<file path="config.mk">
export PLATFORM = asap7
export DESIGN_NAME = jtag_tap
export DESIGN_NICKNAME = d
export VERILOG_FILES = /design/src/rtl/jtag_tap_pkg.sv /design/src/rtl/jtag_tap_fsm.sv /design/src/rtl/jtag_tap.sv
export SDC_FILE = /design/constraint.sdc
export NUM_CORES = 1
export LEC_CHECK = 0
export BUFFER_PORTS_ARGS = -buffer_cell BUFx3_ASAP7_75t_R
export CELL_PAD_IN_SITES_DETAIL_PLACEMENT = 1
export CELL_PAD_IN_SITES_GLOBAL_PLACEMENT = 1
export CORE_ASPECT_RATIO = 1.4
export CORE_MARGIN = 2.5
export CORE_UTILIZATION = 41
export CORNER = WC
export DETAILED_ROUTE_END_ITERATION = 10
export PLACE_DENSITY = 0.88
export SLEW_MARGIN = 30
export SYNTH_ARGS = -nofsm -noshare
export SYNTH_HDL_FRONTEND = slang
export SYNTH_SLANG_ARGS = --single-unit
</file>
<file path="constraint.sdc">
# times in ps, capacitances in fF
create_clock -name TCK -period 450 [get_ports TCK]
set_input_delay 67.5 -clock TCK [delete_from_list [all_inputs] [get_ports TCK]]
set_output_delay 67.5 -clock TCK [all_outputs]
set_load 1 [all_outputs]
</file>
<file path="src/rtl/jtag_tap_pkg.sv">
// Shared TAP definitions: controller state codes and instruction opcodes.
package jtag_tap_pkg;

  typedef enum logic [3:0] {
    TLR    = 4'h0,
    RTI    = 4'h1,
    SEL_DR = 4'h2,
    CAP_DR = 4'h3,
    SH_DR  = 4'h4,
    EX1_DR = 4'h5,
    PAU_DR = 4'h6,
    EX2_DR = 4'h7,
    UPD_DR = 4'h8,
    SEL_IR = 4'h9,
    CAP_IR = 4'hA,
    SH_IR  = 4'hB,
    EX1_IR = 4'hC,
    PAU_IR = 4'hD,
    EX2_IR = 4'hE,
    UPD_IR = 4'hF
  } tap_state_e;

  // Opcodes are sized to IR_WIDTH at the point of use; -1 widens to all-ones.
  localparam int OPC_BYPASS = -1;
  localparam int OPC_IDCODE = 1;
  localparam int OPC_USER   = 2;

  function automatic logic is_shift(tap_state_e s);
    return (s == SH_DR) || (s == SH_IR);
  endfunction

endpackage

</file>
<file path="src/rtl/jtag_tap_fsm.sv">
// IEEE 1149.1 TAP controller state machine, advanced on each TCK rising edge.
//
// state  | meaning
// TLR    | test-logic-reset, instruction forced to reset value
// RTI    | run-test/idle
// SEL_DR | select data-register scan
// CAP_DR | parallel load of selected data register
// SH_DR  | data register shifts TDI->TDO
// EX1_DR | exit 1 of data scan
// PAU_DR | data scan paused
// EX2_DR | exit 2 of data scan
// UPD_DR | data register update
// SEL_IR | select instruction scan
// CAP_IR | instruction shifter loads ...01
// SH_IR  | instruction shifter shifts TDI->TDO
// EX1_IR | exit 1 of instruction scan
// PAU_IR | instruction scan paused
// EX2_IR | exit 2 of instruction scan
// UPD_IR | instruction register update
module jtag_tap_fsm
  import jtag_tap_pkg::*;
(
  input  logic       TCK,
  input  logic       TRST,
  input  logic       TMS,
  output tap_state_e state
);

  tap_state_e state_q;

  always_ff @(posedge TCK or negedge TRST) begin
    if (!TRST) begin
      state_q <= TLR;
    end else begin
      case (state_q)
        TLR:    state_q <= TMS ? TLR    : RTI;
        RTI:    state_q <= TMS ? SEL_DR : RTI;
        SEL_DR: state_q <= TMS ? SEL_IR : CAP_DR;
        CAP_DR: state_q <= TMS ? EX1_DR : SH_DR;
        SH_DR:  state_q <= TMS ? EX1_DR : SH_DR;
        EX1_DR: state_q <= TMS ? UPD_DR : PAU_DR;
        PAU_DR: state_q <= TMS ? EX2_DR : PAU_DR;
        EX2_DR: state_q <= TMS ? UPD_DR : SH_DR;
        UPD_DR: state_q <= TMS ? SEL_DR : RTI;
        SEL_IR: state_q <= TMS ? TLR    : CAP_IR;
        CAP_IR: state_q <= TMS ? EX1_IR : SH_IR;
        SH_IR:  state_q <= TMS ? EX1_IR : SH_IR;
        EX1_IR: state_q <= TMS ? UPD_IR : PAU_IR;
        PAU_IR: state_q <= TMS ? EX2_IR : PAU_IR;
        EX2_IR: state_q <= TMS ? UPD_IR : SH_IR;
        UPD_IR: state_q <= TMS ? SEL_DR : RTI;
      endcase
    end
  end

  assign state = state_q;

endmodule

</file>
<file path="src/rtl/jtag_tap.sv">
// JTAG TAP with BYPASS, USER data register and optional IDCODE register.
// Macro JTAG_TAP_IDCODE_EN enables IDCODE and makes it the reset instruction.
module jtag_tap
  import jtag_tap_pkg::*;
#(
  parameter int unsigned IR_WIDTH   = 4,
  parameter int unsigned DR_WIDTH   = 8,
  parameter logic [31:0] IDCODE_VAL = 32'h1000_0001
) (
  input  logic                TCK,
  input  logic                TRST,
  input  logic                TMS,
  input  logic                TDI,
  output logic                TDO,
  output logic                tdo_en,
  output logic [3:0]          state_obs,
  output logic [IR_WIDTH-1:0] ir_out,
  input  logic [DR_WIDTH-1:0] user_dr_in,
  output logic [DR_WIDTH-1:0] user_dr_out,
  output logic                user_update
);

  localparam logic [IR_WIDTH-1:0] IR_USER    = IR_WIDTH'(OPC_USER);
  localparam logic [IR_WIDTH-1:0] IR_CAPTURE = IR_WIDTH'(1);
`ifdef JTAG_TAP_IDCODE_EN
  localparam logic [IR_WIDTH-1:0] IR_IDCODE  = IR_WIDTH'(OPC_IDCODE);
  localparam logic [IR_WIDTH-1:0] IR_RESET   = IR_IDCODE;
`else
  localparam logic [IR_WIDTH-1:0] IR_RESET   = IR_WIDTH'(OPC_BYPASS);
`endif

  tap_state_e          state;
  logic [IR_WIDTH-1:0] ir_sh_q, ir_sh_d;
  logic [IR_WIDTH-1:0] ir_q, ir_d;
  logic [31:0]         id_sh_q, id_sh_d;
  logic [DR_WIDTH-1:0] user_sh_q, user_sh_d;
  logic [DR_WIDTH-1:0] user_dr_out_q, user_dr_out_d;
  logic                byp_q, byp_d;
  logic                user_update_q, user_update_d;
  logic                sel_user, sel_idcode;

  jtag_tap_fsm u_fsm (
    .TCK   (TCK),
    .TRST  (TRST),
    .TMS   (TMS),
    .state (state)
  );

  assign ir_out   = (state == TLR) ? IR_RESET : ir_q;
  assign sel_user = (ir_out == IR_USER);
`ifdef JTAG_TAP_IDCODE_EN
  assign sel_idcode = (ir_out == IR_IDCODE);
`else
  assign sel_idcode = 1'b0;
`endif

  // Anything not USER or IDCODE routes through the 1-bit bypass stage.
  always_comb begin
    ir_sh_d       = ir_sh_q;
    ir_d          = ir_q;
    id_sh_d       = id_sh_q;
    user_sh_d     = user_sh_q;
    byp_d         = byp_q;
    user_dr_out_d = user_dr_out_q;
    user_update_d = 1'b0;
    case (state)
      TLR:    ir_d    = IR_RESET;
      CAP_IR: ir_sh_d = IR_CAPTURE;
      SH_IR:  ir_sh_d = {TDI, ir_sh_q[IR_WIDTH-1:1]};
      UPD_IR: ir_d    = ir_sh_q;
      CAP_DR: begin
        if (sel_user)        user_sh_d = user_dr_in;
        else if (sel_idcode) id_sh_d   = IDCODE_VAL;
        else                 byp_d     = 1'b0;
      end
      SH_DR: begin
        if (sel_user)        user_sh_d = DR_WIDTH'({TDI, user_sh_q} >> 1);
        else if (sel_idcode) id_sh_d   = {TDI, id_sh_q[31:1]};
        else                 byp_d     = TDI;
      end
      UPD_DR: begin
        if (sel_user) begin
          user_dr_out_d = user_sh_q;
          user_update_d = 1'b1;
        end
      end
      default: ;
    endcase
  end

  always_ff @(posedge TCK or negedge TRST) begin
    if (!TRST) begin
      ir_sh_q       <= '0;
      ir_q          <= IR_RESET;
      id_sh_q       <= '0;
      user_sh_q     <= '0;
      byp_q         <= 1'b0;
      user_dr_out_q <= '0;
      user_update_q <= 1'b0;
    end else begin
      ir_sh_q       <= ir_sh_d;
      ir_q          <= ir_d;
      id_sh_q       <= id_sh_d;
      user_sh_q     <= user_sh_d;
      byp_q         <= byp_d;
      user_dr_out_q <= user_dr_out_d;
      user_update_q <= user_update_d;
    end
  end

  always_comb begin
    TDO = 1'b0;
    if (state == SH_IR) begin
      TDO = ir_sh_q[0];
    end else if (state == SH_DR) begin
      if (sel_user)        TDO = user_sh_q[0];
      else if (sel_idcode) TDO = id_sh_q[0];
      else                 TDO = byp_q;
    end
  end

  assign tdo_en      = is_shift(state);
  assign state_obs   = state;
  assign user_dr_out = user_dr_out_q;
  assign user_update = user_update_q;

endmodule

</file>
After elaboration in Yosys (flattened, before gate mapping)

Cells that the tools add are included.

Register bits after elaboration: 30
Output and inout bits: 19
Word-level logic and storage cells: 65

Equal/unequal tests: 20
Mux-type cells: 27
Reductions and logical operators: 11

Operator list:

| operator           | count |
|---|---|
| $pmux 4 s12        | 1 |
| $eq 4x4->1 const B | 8 |
| $mux 4             | 5 |
| $eq 4x3->1 const B | 4 |
| $mux 8             | 2 |
| $pmux 4 s2         | 2 |
| $pmux 8 s2         | 1 |
| $eq 4x2->1 const B | 3 |
| $mux 1             | 10 |
| $ne 2x2->1 const B | 4 |
| $mux 2             | 3 |
| $mux 3             | 2 |
| $reduce_and 3->1   | 2 |
| $reduce_bool 2->1  | 3 |
| $eq 4x1->1 const B | 1 |
| $logic_not 4->1    | 1 |
| $reduce_or 2->1    | 2 |
| $reduce_or 3->1    | 1 |
| $pmux 1 s2         | 1 |
| $reduce_and 2->1   | 1 |
| $logic_or 1x1->1   | 1 |

Logic depth before layout (Yosys ltp)

Gate-level depths: netlist of the first run.

Depth in word-level cells: 6
Depth in mapped cells: 9
Mapped depth without buffers: 5

Cells and area by module

Synthesis of the first run repeated with hierarchy kept, for this count alone.

Cell total of the unflattened synthesis: 176
Area total of the unflattened synthesis: 25.588 µm²

By module, submodules not included:

| module       | times used | cells each | area each (µm²) |
|---|---|---|---|
| jtag_tap     | 1          | 138        | 20.572 |
| jtag_tap_fsm | 1          | 38         | 5.016 |

Worst setup path before layout of the first run

OpenSTA, ideal clock, no wires.

Path type: register to register
Start: register u_fsm.state_q[1], in the netlist u_fsm.state[1]
End: register user_sh_q[5]
Data arrival time: 404.0 ps
Data required time: 416.0 ps
Path slack: 12.0 ps
Stages on the path, launching flop included: 9
Cell sequence: DFFASRHQNx1 > BUFx6f > AND4x2 > OR5x1 > AO21x1 > BUFx6f > BUFx12f > NAND2x1 > OA21x2

Cells in the longest elaborated chain, start to end: 5
Elaborated cells on any way between the ends: 10
Those cells by class: eq/ne (5); mux (2); reduce/logical (3)

RTL lines:

| what                       | RTL line           | RTL |
|---|---|---|
| start, declared            | jtag_tap_fsm.sv:29 | `tap_state_e state_q;` |
| start signal, assigned     | jtag_tap_fsm.sv:36 | `TLR: state_q <= TMS ? TLR : RTI;` |
| start signal, assigned     | jtag_tap_fsm.sv:37 | `RTI: state_q <= TMS ? SEL_DR : RTI;` |
| start signal, assigned     | jtag_tap_fsm.sv:38 | `SEL_DR: state_q <= TMS ? SEL_IR : CAP_DR;` |
| $logic_not 4->1            | jtag_tap.sv:49     | `assign ir_out = (state == TLR) ? IR_RESET : ir_q;` |
| $mux 4                     | jtag_tap.sv:49     |  |
| $eq 4x2->1                 | jtag_tap.sv:50     | `assign sel_user = (ir_out == IR_USER);` |
| $ne 2x2->1 (no line)       | --                 |  |
| $reduce_and 3->1 (no line) | --                 |  |
| end signal, assigned       | jtag_tap.sv:104    | `user_sh_q <= user_sh_d;` |
| end, declared              | jtag_tap.sv:36     | `logic [DR_WIDTH-1:0] user_sh_q, user_sh_d;` |

Parallel ways exist; a longest one is shown, timed or not.
A chain may end at the register's enable or synchronous reset.

Worst setup path after layout of the first run

Start: register u_fsm.state_q[1], in the netlist u_fsm.state[1]
End: output port TDO

Cells in the longest elaborated chain, start to end: 6
Elaborated cells on any way between the ends: 8
Those cells by class: eq/ne (3); mux (4); reduce/logical (1)

RTL lines:

| what            | RTL line        | RTL |
|---|---|---|
| $logic_not 4->1 | jtag_tap.sv:49  |  |
| $mux 4          | jtag_tap.sv:49  |  |
| $eq 4x2->1      | jtag_tap.sv:50  |  |
| $mux 1          | jtag_tap.sv:116 | `if (sel_user) TDO = user_sh_q[0];` |
| $mux 1          | jtag_tap.sv:115 | `end else if (state == SH_DR) begin` |
| $mux 1 *        | jtag_tap.sv:113 | `if (state == SH_IR) begin` |
| end, declared   | jtag_tap.sv:14  | `output logic TDO,` |

Mark *: on every way between the ends. The rest lies on a longest branch, timed or not.

==> summary.md, run 1 <==
| Metric | Value |
|---|---|
| Max-Cap Viols | `0` |
| Req. time, crit path | `around 380 ps` |
| Primary FF master, synth | `DFFASRHQNx1` |
| HPWL after detailed placement | `around 450 um` |
| Status | `complete, but fails checks` |
| Least-Margin Pin Slew | `about 140 ps` |
| PortBufs | `30` |
| Non-Filler Instances | `around 320` |
| Routed vias/inst | `a little under 6` |
| Max_slew headroom | `0.559` |
| Switching Fraction | `0.381` |
| RSZ-0062 raised after global routing | `yes` |
| Worst slack at placement | `about 12 ps` |
| YS warnings | `1` |
| Worst Setup End Kind | `output port` |
| #FFs+latches synth | `30` |
| Largest net degree at the start of global routing | `31` |
| Clock sinks | `30` |
| Filler cell count | `439` |
| Crit path kind | `flip-flop to output port` |
| Power per cell area | `9590 nW/um^2` |
| Worst Setup Start Kind | `flip-flop` |
| Comb pwr share | `0.537` |
| Die Span Y | `14.2 um` |
| Fin crit period | `approximately 480 ps` |
| Worst-path fanout max | `2` |
| Sequential share of the synthesized area | `0.454` |
| Clock slew at reported path FFs | `about 46 ps` |
| First-pass GRT wire length | `905 um` |
| Worst VDD drop | `1940 uV` |
| Placed Cells | `305` |
| CP arrival | `around 410 ps` |
| Post-DP Area | `slightly above 30 sq um` |
| Synthesized area | `between 20 and 30 sq um` |
| Final nets | `approximately 270` |
| Area Overhead vs Synth | `29.5%` |
| Multi-input gate area | `about 11 sq um` |
| Cell count after synthesis | `180` |
| Skew-Pair Late Insertion Delay | `76 ps` |
| Antenna Nets Post-Route | `0` |
| DIE AREA | `165 sq um` |
| Synth area leader | `DFFASRHQNx1` |
| Initial Util | `0.430` |
| Grt ovf | `0` |
| Detailed Routing Iterations Pass 1 | `3` |
| Sequential fraction of design power | `0.319` |
| DRT iter0 DRCs | `50` |
| Total Wirelength | `600 um` |
| Syn avg cell area | `0.139 sq um` |
| Final setup fails | `2` |
| Ratio of cells with drive above 1 in the final layout | `0.375` |
| Final WS setup | `-31.3 ps` |
| Wirelength per Cell | `~1.9 um` |
| Reg area | `11.4 sq um` |
| Clock skew | `roughly 7.4 ps` |
| R2R Path Start | `u_fsm.state[1]` |
| Setup crit start | `u_fsm.state[1]` |
| # rows | `33` |
| Static Leakage | `approximately 360 nW` |
| Total global-route track usage | `0.0434` |
| Number of H-tree levels | `2` |
| Vias after detailed routing | `about 1900` |
| Internal Power | `0.192 mW` |
| Clock share of power | `0.143` |
| GPL Wtd Cong | `about 0.50` |
| Top cell type's share of synthesized area | `0.454` |
| Core ar. | `58.2 sq um` |
| Commonest non-fill, non-tap cell in the layout | `BUFx3` |
| Fmax | `just over 2000 MHz` |
| Violated checks | `setup timing` |
| Synth area leaders | `DFFASRHQNx1, AO21x1, NAND2x1` |
| Die Wd | `11.6 um` |
| Asr flop ratio synth | `1.00` |
| CTS Buffer Depth | `2` |
| Fin. max-slew vios | `0` |
| CTS tree | `built` |
| Post-synthesis cell type count | `31` |
| Fin area | `~32 sq um` |
| Total CTS buffers | `5` |
| Final hold vios | `0` |
| HP Class | `input port to async pin` |
| IO Pins | `31` |
| ANT cells | `0` |
| Root buffer selected by CTS | `BUFx2` |
| Most frequent cells in the layout | `BUFx3, DFFASRHQNx1, TIEHIx1` |
| NetSw | `0.118 mW` |
| Vias in the first global route | `1796` |
| DRC | `0` |
| Final period utilization | `1.07` |
-- cell type report --
type	count	share of cell area
flip-flops and latches	30	0.351
multi-input cells	112	0.345
repair buffers	50	0.141
well taps	66	0.0594
tie cells	30	0.0405
inverters	26	0.0378
clock buffers	8	0.0252
-- power by group through the flow --
stage,clock (mW),sequential [mW],combinational [mW]
finish,0.0446,0.0992,0.167
global route,0.0476,0.101,0.177
CTS,0.0451,0.0993,0.165
detailed placement,0,0.100,0.156
global placement,0,0.0997,0.154
floorplan,0,0.0992,0.120
-- layer usage --
layer	global-route usage	up-vias	wire [um]
M6	0	0	0
M4	0.0221	17	68
M7	0	-	0
M5	0.0147	0	19
M3	0.0929	107	313
M1	-	723	-
M2	0.0812	1017	198
-- synth_stat cells (4+ instances only) --
cell type    count
AO222x2          4
DFFASRHQNx1     30
INVx1           23
NOR2x1           9
OR3x1            8
BUFx2            6
OR2x2            4
NAND2x1         15
AOI21x1          9
AND2x2          12
OAI21x1          4
OA21x2          10
AO21x1          19
-- kinds of logic (layout without fill, tap and decap cells) --
| family | after synthesis | after routing | synth area share |
|---|---|---|---|
| and+or+nand+nor | 57 | 58 | 0.204 |
| DFF | 30 | 30 | 0.454 |
| xor gates and xnor gates | 1 | 1 | 0.00641 |
| buffers and inverters | 38 | 84 | 0.101 |
| AOI/OAI and AO/OA | 53 | 53 | 0.232 |
| other | 1 | 30 | 0.00175 |
-- sequential cells by signal, summed over array words and instances, names as in the netlist --
signal       flops
u_fsm.state      4
user_dr_out      8
ir_sh_q          4
byp_q            1
user_sh_q        8
user_update      1
ir_q             4
-- path summary, 6_finish.rpt --
path	endpoint	slack, ps	cells after the start
setup / recovery	TDO	-31	6
hold / removal	user_dr_out[0]	25	2
setup reg to reg	user_sh_q[1]	12	8
hold reg to reg	ir_sh_q[1]	82	1
max in group asynchronous	ir_q[0]	345	2
min in group TCK	u_fsm.state[1]	32	2
-- worst max-delay path, stage by stage, from the launching register on --
cell,delay (ps)
DFFASRHQNx1,112
AND4x2,42
OR5x1,67
AND2x2,36
AO21x1,34
OAI21x1,18
BUFx3,28
-- metrics by stage --
step                total power, mW  utilization  hold slack, ps  setup TNS, ps
detailed placement            0.257        0.525            83.3              0
finish                        0.311        0.557            25.1          -57.6
CTS                           0.310        0.549            3.71          -56.3
global placement              0.254        0.525            82.3              0
global route                  0.325        0.557            21.9          -94.3
floorplan                     0.219            -            24.7              0
-- repair_timing --
| item | CTS | global route |
|---|---|---|
| hold endpoints to repair | 0 | 7 |
| hold buffers | 0 | 1 |
| cloned | 0 | 2 |
| setup buffers | 4 | 2 |
| pin swaps | 3 | 1 |
| resized for setup | 13 | 4 |
| setup endpoints to repair | 2 | 17 |
(Power assumes the default switching activity.)
==> run 2, diff against run 1 <==
Settings changed: CORE_ASPECT_RATIO 1.4 to 1.1, PLACE_DENSITY 0.88 to 0.84.
==> run 2 against run 1 <==
  * The run still ends with setup timing unresolved
  * Cell count down 1.6%
  * First-iteration DRC count up 38%
  * Cell area up 0.36%
  * Global-route usage about the same
  * Clock skew up 1.1 ps
  * Largest power group unchanged
==> summary.md, run 2 (same netlist as run 1, synthesis figures left out) <==
| Metric | Value |
|---|---|
| First-pass GRT wire length | `930 um` |
| Placed Cells | `~300` |
| Most frequent cells in the layout | `BUFx3, DFFASRHQNx1, TIEHIx1` |
| Largest net degree at the start of global routing | `31` |
| Initial Util | `0.432` |
| DRC | `0` |
| Worst Setup Start Kind | `flip-flop` |
| Die Span Y | `13.2 um` |
| # rows | `29` |
| Final period utilization | `1.07` |
| Static Leakage | `~370 nW` |
| Fmax | `approximately 2100 MHz` |
| Slowest cell on crit path | `DFFASRHQNx1` |
| Skew-Pair Late Insertion Delay | `just under 80 ps` |
| Final setup fails | `2` |
| Vias in the first global route | `1849` |
| Die Wd | `12.5 um` |
| Worst path buffer plus inverter count | `1` |
| Clock sinks | `30` |
| Commonest non-fill, non-tap cell in the layout | `BUFx3` |
| Worst-path fanout max | `2` |
| HP Class | `input port to async pin` |
| HPWL after detailed placement | `between 400 and 500 um` |
| Antenna Nets Post-Route | `0` |
| Final nets | `between 200 and 300` |
| Setup crit start | `u_fsm.state[1]` |
| R2R Path Start | `u_fsm.state[2]` |
| Detailed Routing Iterations Pass 1 | `4` |
| Clock slew at reported path FFs | `approximately 51 ps` |
| Max_slew headroom | `0.524` |
| Top cell family by delay on the critical path | `simple AND/OR/NAND/NOR gates` |
| Routed vias/inst | `between 6 and 7` |
| Fin. max-slew vios | `0` |
| Clock skew | `around 8.6 ps` |
| CTS Buffer Depth | `2` |
| PortBufs | `30` |
| Worst Setup End Kind | `output port` |
| Power per cell area | `9810 nW/um^2` |
| Violated checks | `setup timing` |
| TNS Setup | `-56.6 ps` |
| Area Overhead vs Synth | `29.9%` |
| Vias after detailed routing | `1909` |
| Max-Cap Viols | `0` |
| Grt ovf | `0` |
| Number of H-tree levels | `2` |
| Wirelength per Cell | `approximately 1.8 um` |
| DRT iter0 DRCs | `69` |
| Total Wirelength | `about 590 um` |
| Least-Margin Pin Slew | `approximately 150 ps` |
| Filler cell count | `approximately 430` |
| Total global-route track usage | `0.0430` |
| Non-Filler Instances | `between 300 and 400` |
| Crit-path cells | `AND4x2 > OR5x1 > AND2x2 > AO21x1 > OAI21x1 > BUFx3` |
| Core ar. | `slightly below 60 sq um` |
| ANT cells | `0` |
| Final Power | `around 0.32 mW` |
| Crit path kind | `flip-flop to output port` |
| Total CTS buffers | `5` |
| CTS tree | `built` |
| Status | `complete, but fails checks` |
| RSZ-0062 raised after global routing | `yes` |
| DIE AREA | `164 sq um` |
| IO Pins | `31` |
| Ratio of cells with drive above 1 in the final layout | `0.386` |
| GPL Wtd Cong | `0.523` |
| Slowest cell delay on critical path | `107 ps` |
| Root buffer selected by CTS | `BUFx2` |
| Worst VDD drop | `roughly 1700 uV` |
| Hold Slack | `around 21 ps` |
| Fin crit period | `a little under 500 ps` |
| Final WS setup | `-33.2 ps` |
| Worst slack at placement | `~12 ps` |
| CP arrival | `416 ps` |
| Req. time, crit path | `~380 ps` |
| Final hold vios | `0` |
## run 2: cell type report
| class | count | area [sq um] | area share |
|---|---|---|---|
| sequential | 30 | 11.4 | 0.350 |
| multi-input combinational | 111 | 11.1 | 0.341 |
| timing repair buffer | 54 | 4.94 | 0.152 |
| tap | 58 | 1.69 | 0.0520 |
| tie | 30 | 1.31 | 0.0403 |
| inverter | 26 | 1.27 | 0.0390 |
| clock buffer | 7 | 0.773 | 0.0238 |
| clock inverter | 1 | 0.0729 | 0.00224 |
## run 2: metal layers
metal / GRT usage / share of wire / wire (um) / vias up
M7: 0 / 0 / 0 / -
M6: 0 / 0 / 0 / 0
M5: 0.0124 / 0.036 / 21 / 0
M4: 0.0178 / 0.082 / 48 / 25
M3: 0.0887 / 0.51 / 301 / 82
M2: 0.0892 / 0.36 / 213 / 1075
M1: - / - / - / 727
## run 2: where the power goes
part | total, mW | switching [mW] | leakage (nW) | internal [mW]
clock network | 0.0469 | 0.0228 | 14.3 | 0.0241
logic | 0.173 | 0.0805 | 288 | 0.0925
registers | 0.0989 | 0.0178 | 63.8 | 0.0811
total | 0.319 | 0.121 | 366 | 0.198
## run 2: worst paths after layout
check | end | slack (ps) | depth (start not counted)
hold / removal | user_dr_out[0] | 21 | 2
max in group asynchronous | ir_q[3] | 342 | 2
hold reg to reg | ir_sh_q[1] | 84 | 1
setup / recovery | TDO | -33 | 6
min in group TCK | u_fsm.state[1] | 29 | 2
setup reg to reg | user_sh_q[4] | 4 | 8
## run 2: through the flow
step	instance area [sq um]	utilization
3_3_place_gp	30.2	0.521
2_1_floorplan	26.3	-
4_1_cts	31.9	0.550
5_1_grt	32.5	0.562
3_5_place_dp	30.2	0.521
6_report	32.5	0.562
## run 2: what timing repair did
action | 4_1_cts | 5_1_grt
setup buffers | 7 | 4
setup endpoints to repair | 2 | 10
resized for setup | 14 | 10
hold endpoints to repair | 0 | 4
pin swaps | 2 | 2
hold buffers | 0 | 1
==> run 3, diff against run 2 <==
Settings changed: GPL_TIMING_DRIVEN set to 0.
==> run 3 against run 2 <==
  * Global-route usage about the same
  * Count of clock-buffer cells in the layout increased by 1
  * Register-to-register slack got worse by 40 ps
  * Largest cell class unchanged
  * Cell count decreased by 0.63%
  * Critical path type unchanged
  * The flow still finishes with violations (setup timing)
  * Cell area decreased by 0.18%
  * Worst setup slack got worse by 11 ps
  * Clock power decreased by 4.7%
  * Non-clock buffer count decreased by 2
  * Sequential power increased by 0.8%
  * Clock skew decreased by 2.1 ps
==> summary.md, run 3 (same netlist as run 1, synthesis figures left out) <==
| Metric | Value |
|---|---|
| Final Core Density | `0.561` |
| M3 GRT Util | `0.0880` |
| Initial Util | `0.432` |
| Crit path kind | `flip-flop to output port` |
| Skew-Pair Late Insertion Delay | `roughly 74 ps` |
| Static Leakage | `roughly 370 nW` |
| R2R Path Start | `u_fsm.state[1]` |
| Max_slew headroom | `0.533` |
| Antenna Nets Post-Route | `0` |
| Worst VDD drop | `2070 uV` |
| IO Pins | `31` |
| PortBufs | `30` |
| Worst path buffer plus inverter count | `3` |
| Clock sinks | `30` |
| Crit-path cells | `BUFx6f > BUFx2 > NOR2x1 > NAND2x2 > OR3x1 > OAI21x1 > BUFx3` |
| Core ar. | `between 50 and 60 sq um` |
| Total Wirelength | `~560 um` |
| Worst Reg2Reg Path Length in Cells | `11` |
| Commonest non-fill, non-tap cell in the layout | `BUFx3` |
| Filler cell count | `between 400 and 500` |
| Total CTS buffers | `5` |
| Req. time, crit path | `383 ps` |
| M4 Use GR | `0.0200` |
| Violated checks | `setup timing` |
| Area Overhead vs Synth | `29.7%` |
| Number of H-tree levels | `2` |
| Wirelength per Cell | `1.78 um` |
| Clock skew | `around 6.4 ps` |
| Die Span Y | `between 10 and 15 um` |
| Top cell family by delay on the critical path | `simple AND/OR/NAND/NOR gates` |
| Power per cell area | `9590 nW/um^2` |
| GPL Wtd Cong | `0.510` |
| Routed vias/inst | `~6` |
| HPWL after detailed placement | `between 400 and 500 um` |
| Die Wd | `roughly 12 um` |
| Final setup fails | `10` |
| Final hold vios | `0` |
| Final nets | `about 270` |
| Max-Cap Viols | `0` |
| Total global-route track usage | `0.0428` |
| First-pass GRT wire length | `911 um` |
| Post-DP Area | `30.6 sq um` |
| Fin. max-slew vios | `0` |
| CTS tree | `built` |
| HP Class | `input port to async pin` |
| Most frequent cells in the layout | `BUFx3, DFFASRHQNx1, TIEHIx1` |
| CTS Buffer Depth | `2` |
| Fin area | `around 32 sq um` |
| # rows | `29` |
| DRT iter0 DRCs | `37` |
| Ratio of cells with drive above 1 in the final layout | `0.377` |
| Gr busiest metal | `M3` |
| Worst Setup Start Kind | `flip-flop` |
| Grt ovf | `0` |
| Final WS setup | `-44.0 ps` |
| Fmax | `just over 2000 MHz` |
| Detailed Routing Iterations Pass 1 | `4` |
| Vias in the first global route | `about 1800` |
| Worst R2R Setup Slack | `-37 ps` |
| Largest net degree at the start of global routing | `31` |
| Root buffer selected by CTS | `BUFx2` |
| DRC | `0` |
| Clock slew at reported path FFs | `45 ps` |
| CP arrival | `between 400 and 500 ps` |
| Worst Setup End Kind | `output port` |
| Vias after detailed routing | `between 1500 and 2000` |
| DIE AREA | `164 sq um` |
| M2 usage | `0.0855` |
| Fin crit period | `494 ps` |
| Final period utilization | `1.10` |
| R2R Path End | `user_sh_q[5]` |
| Status | `complete, but fails checks` |
| Worst slack at placement | `-7.90 ps` |
| RSZ-0062 raised after global routing | `yes` |
| Worst-path fanout max | `9` |
| ANT cells | `0` |
| Least-Margin Pin Slew | `between 100 and 150 ps` |
| Slowest cell on crit path | `DFFASRHQNx1` |
| Slowest cell delay on critical path | `105 ps` |
==> run 3: metrics by stage <==
step / hold slack (ps) / std cells / setup TNS, ps / power [mW]
2_1_floorplan: 24.7 / 209 / 0 / 0.219
3_3_place_gp: 81.7 / 297 / -24.2 / 0.255
3_5_place_dp: 84.2 / 297 / -42.0 / 0.257
4_1_cts: 3.58 / 313 / -104 / 0.312
5_1_grt: 22.7 / 315 / -342 / 0.327
6_report: 24.2 / 315 / -188 / 0.312
==> run 3: per-layer routing <==
layer,part of all wire,wire length (um),vias up
M1,-,-,723
M2,0.35,197,1028
M3,0.52,290,90
M4,0.089,50,22
M5,0.037,21,0
M6,0,0,0
M7,0,0,-
==> run 3: what timing repair did <==
item,CTS,global route
setup endpoints to repair,12,16
gates resized for setup,7,2
hold buffers,0,1
pin swaps,3,1
setup buffers,8,1
endpoints found under the hold margin,0,5
==> run 3: area by class of cell <==
| type | count | area [sq um] | share of cell area |
|---|---|---|---|
| Clock buffer | 8 | 0.816 | 0.0251 |
| Timing Repair Buffer | 40 | 3.41 | 0.105 |
| Buffer | 12 | 1.50 | 0.0463 |
| Tie cell | 30 | 1.31 | 0.0404 |
| Multi-Input combinational cell | 111 | 11.1 | 0.343 |
| Sequential cell | 30 | 11.4 | 0.350 |
| Tap cell | 58 | 1.69 | 0.0521 |
| Inverter | 26 | 1.22 | 0.0377 |
==> run 3: worst max-delay path by stage <==
stage	startpoint	end	slack, ps	cells past startpoint
5_1_grt	u_fsm.state[1]	TDO	-65	7
3_5_place_dp	u_fsm.state[1]	user_sh_q[5]	-8	8
6_report	u_fsm.state[1]	TDO	-44	7
2_1_floorplan	u_fsm.state[1]	user_sh_q[5]	12	8
4_1_cts	u_fsm.state[1]	TDO	-48	7
3_3_place_gp	u_fsm.state[1]	user_sh_q[6]	-6	8
==> run 3: where the power goes <==
part	internal, mW	switching (mW)
registers	0.0811	0.0185
logic	0.0889	0.0780
clock network	0.0236	0.0211
==> run 3: worst reg2reg max path: stages (launching register included) <==
cell	delay, ps
DFFASRHQNx1	99
BUFx2	35
BUFx3	22
INVx1	16
OR4x1	62
BUFx6f	31
BUFx4f	37
AO21x1	41
BUFx6f	35
BUFx12f	32
NAND2x1	16
OA21x2	35
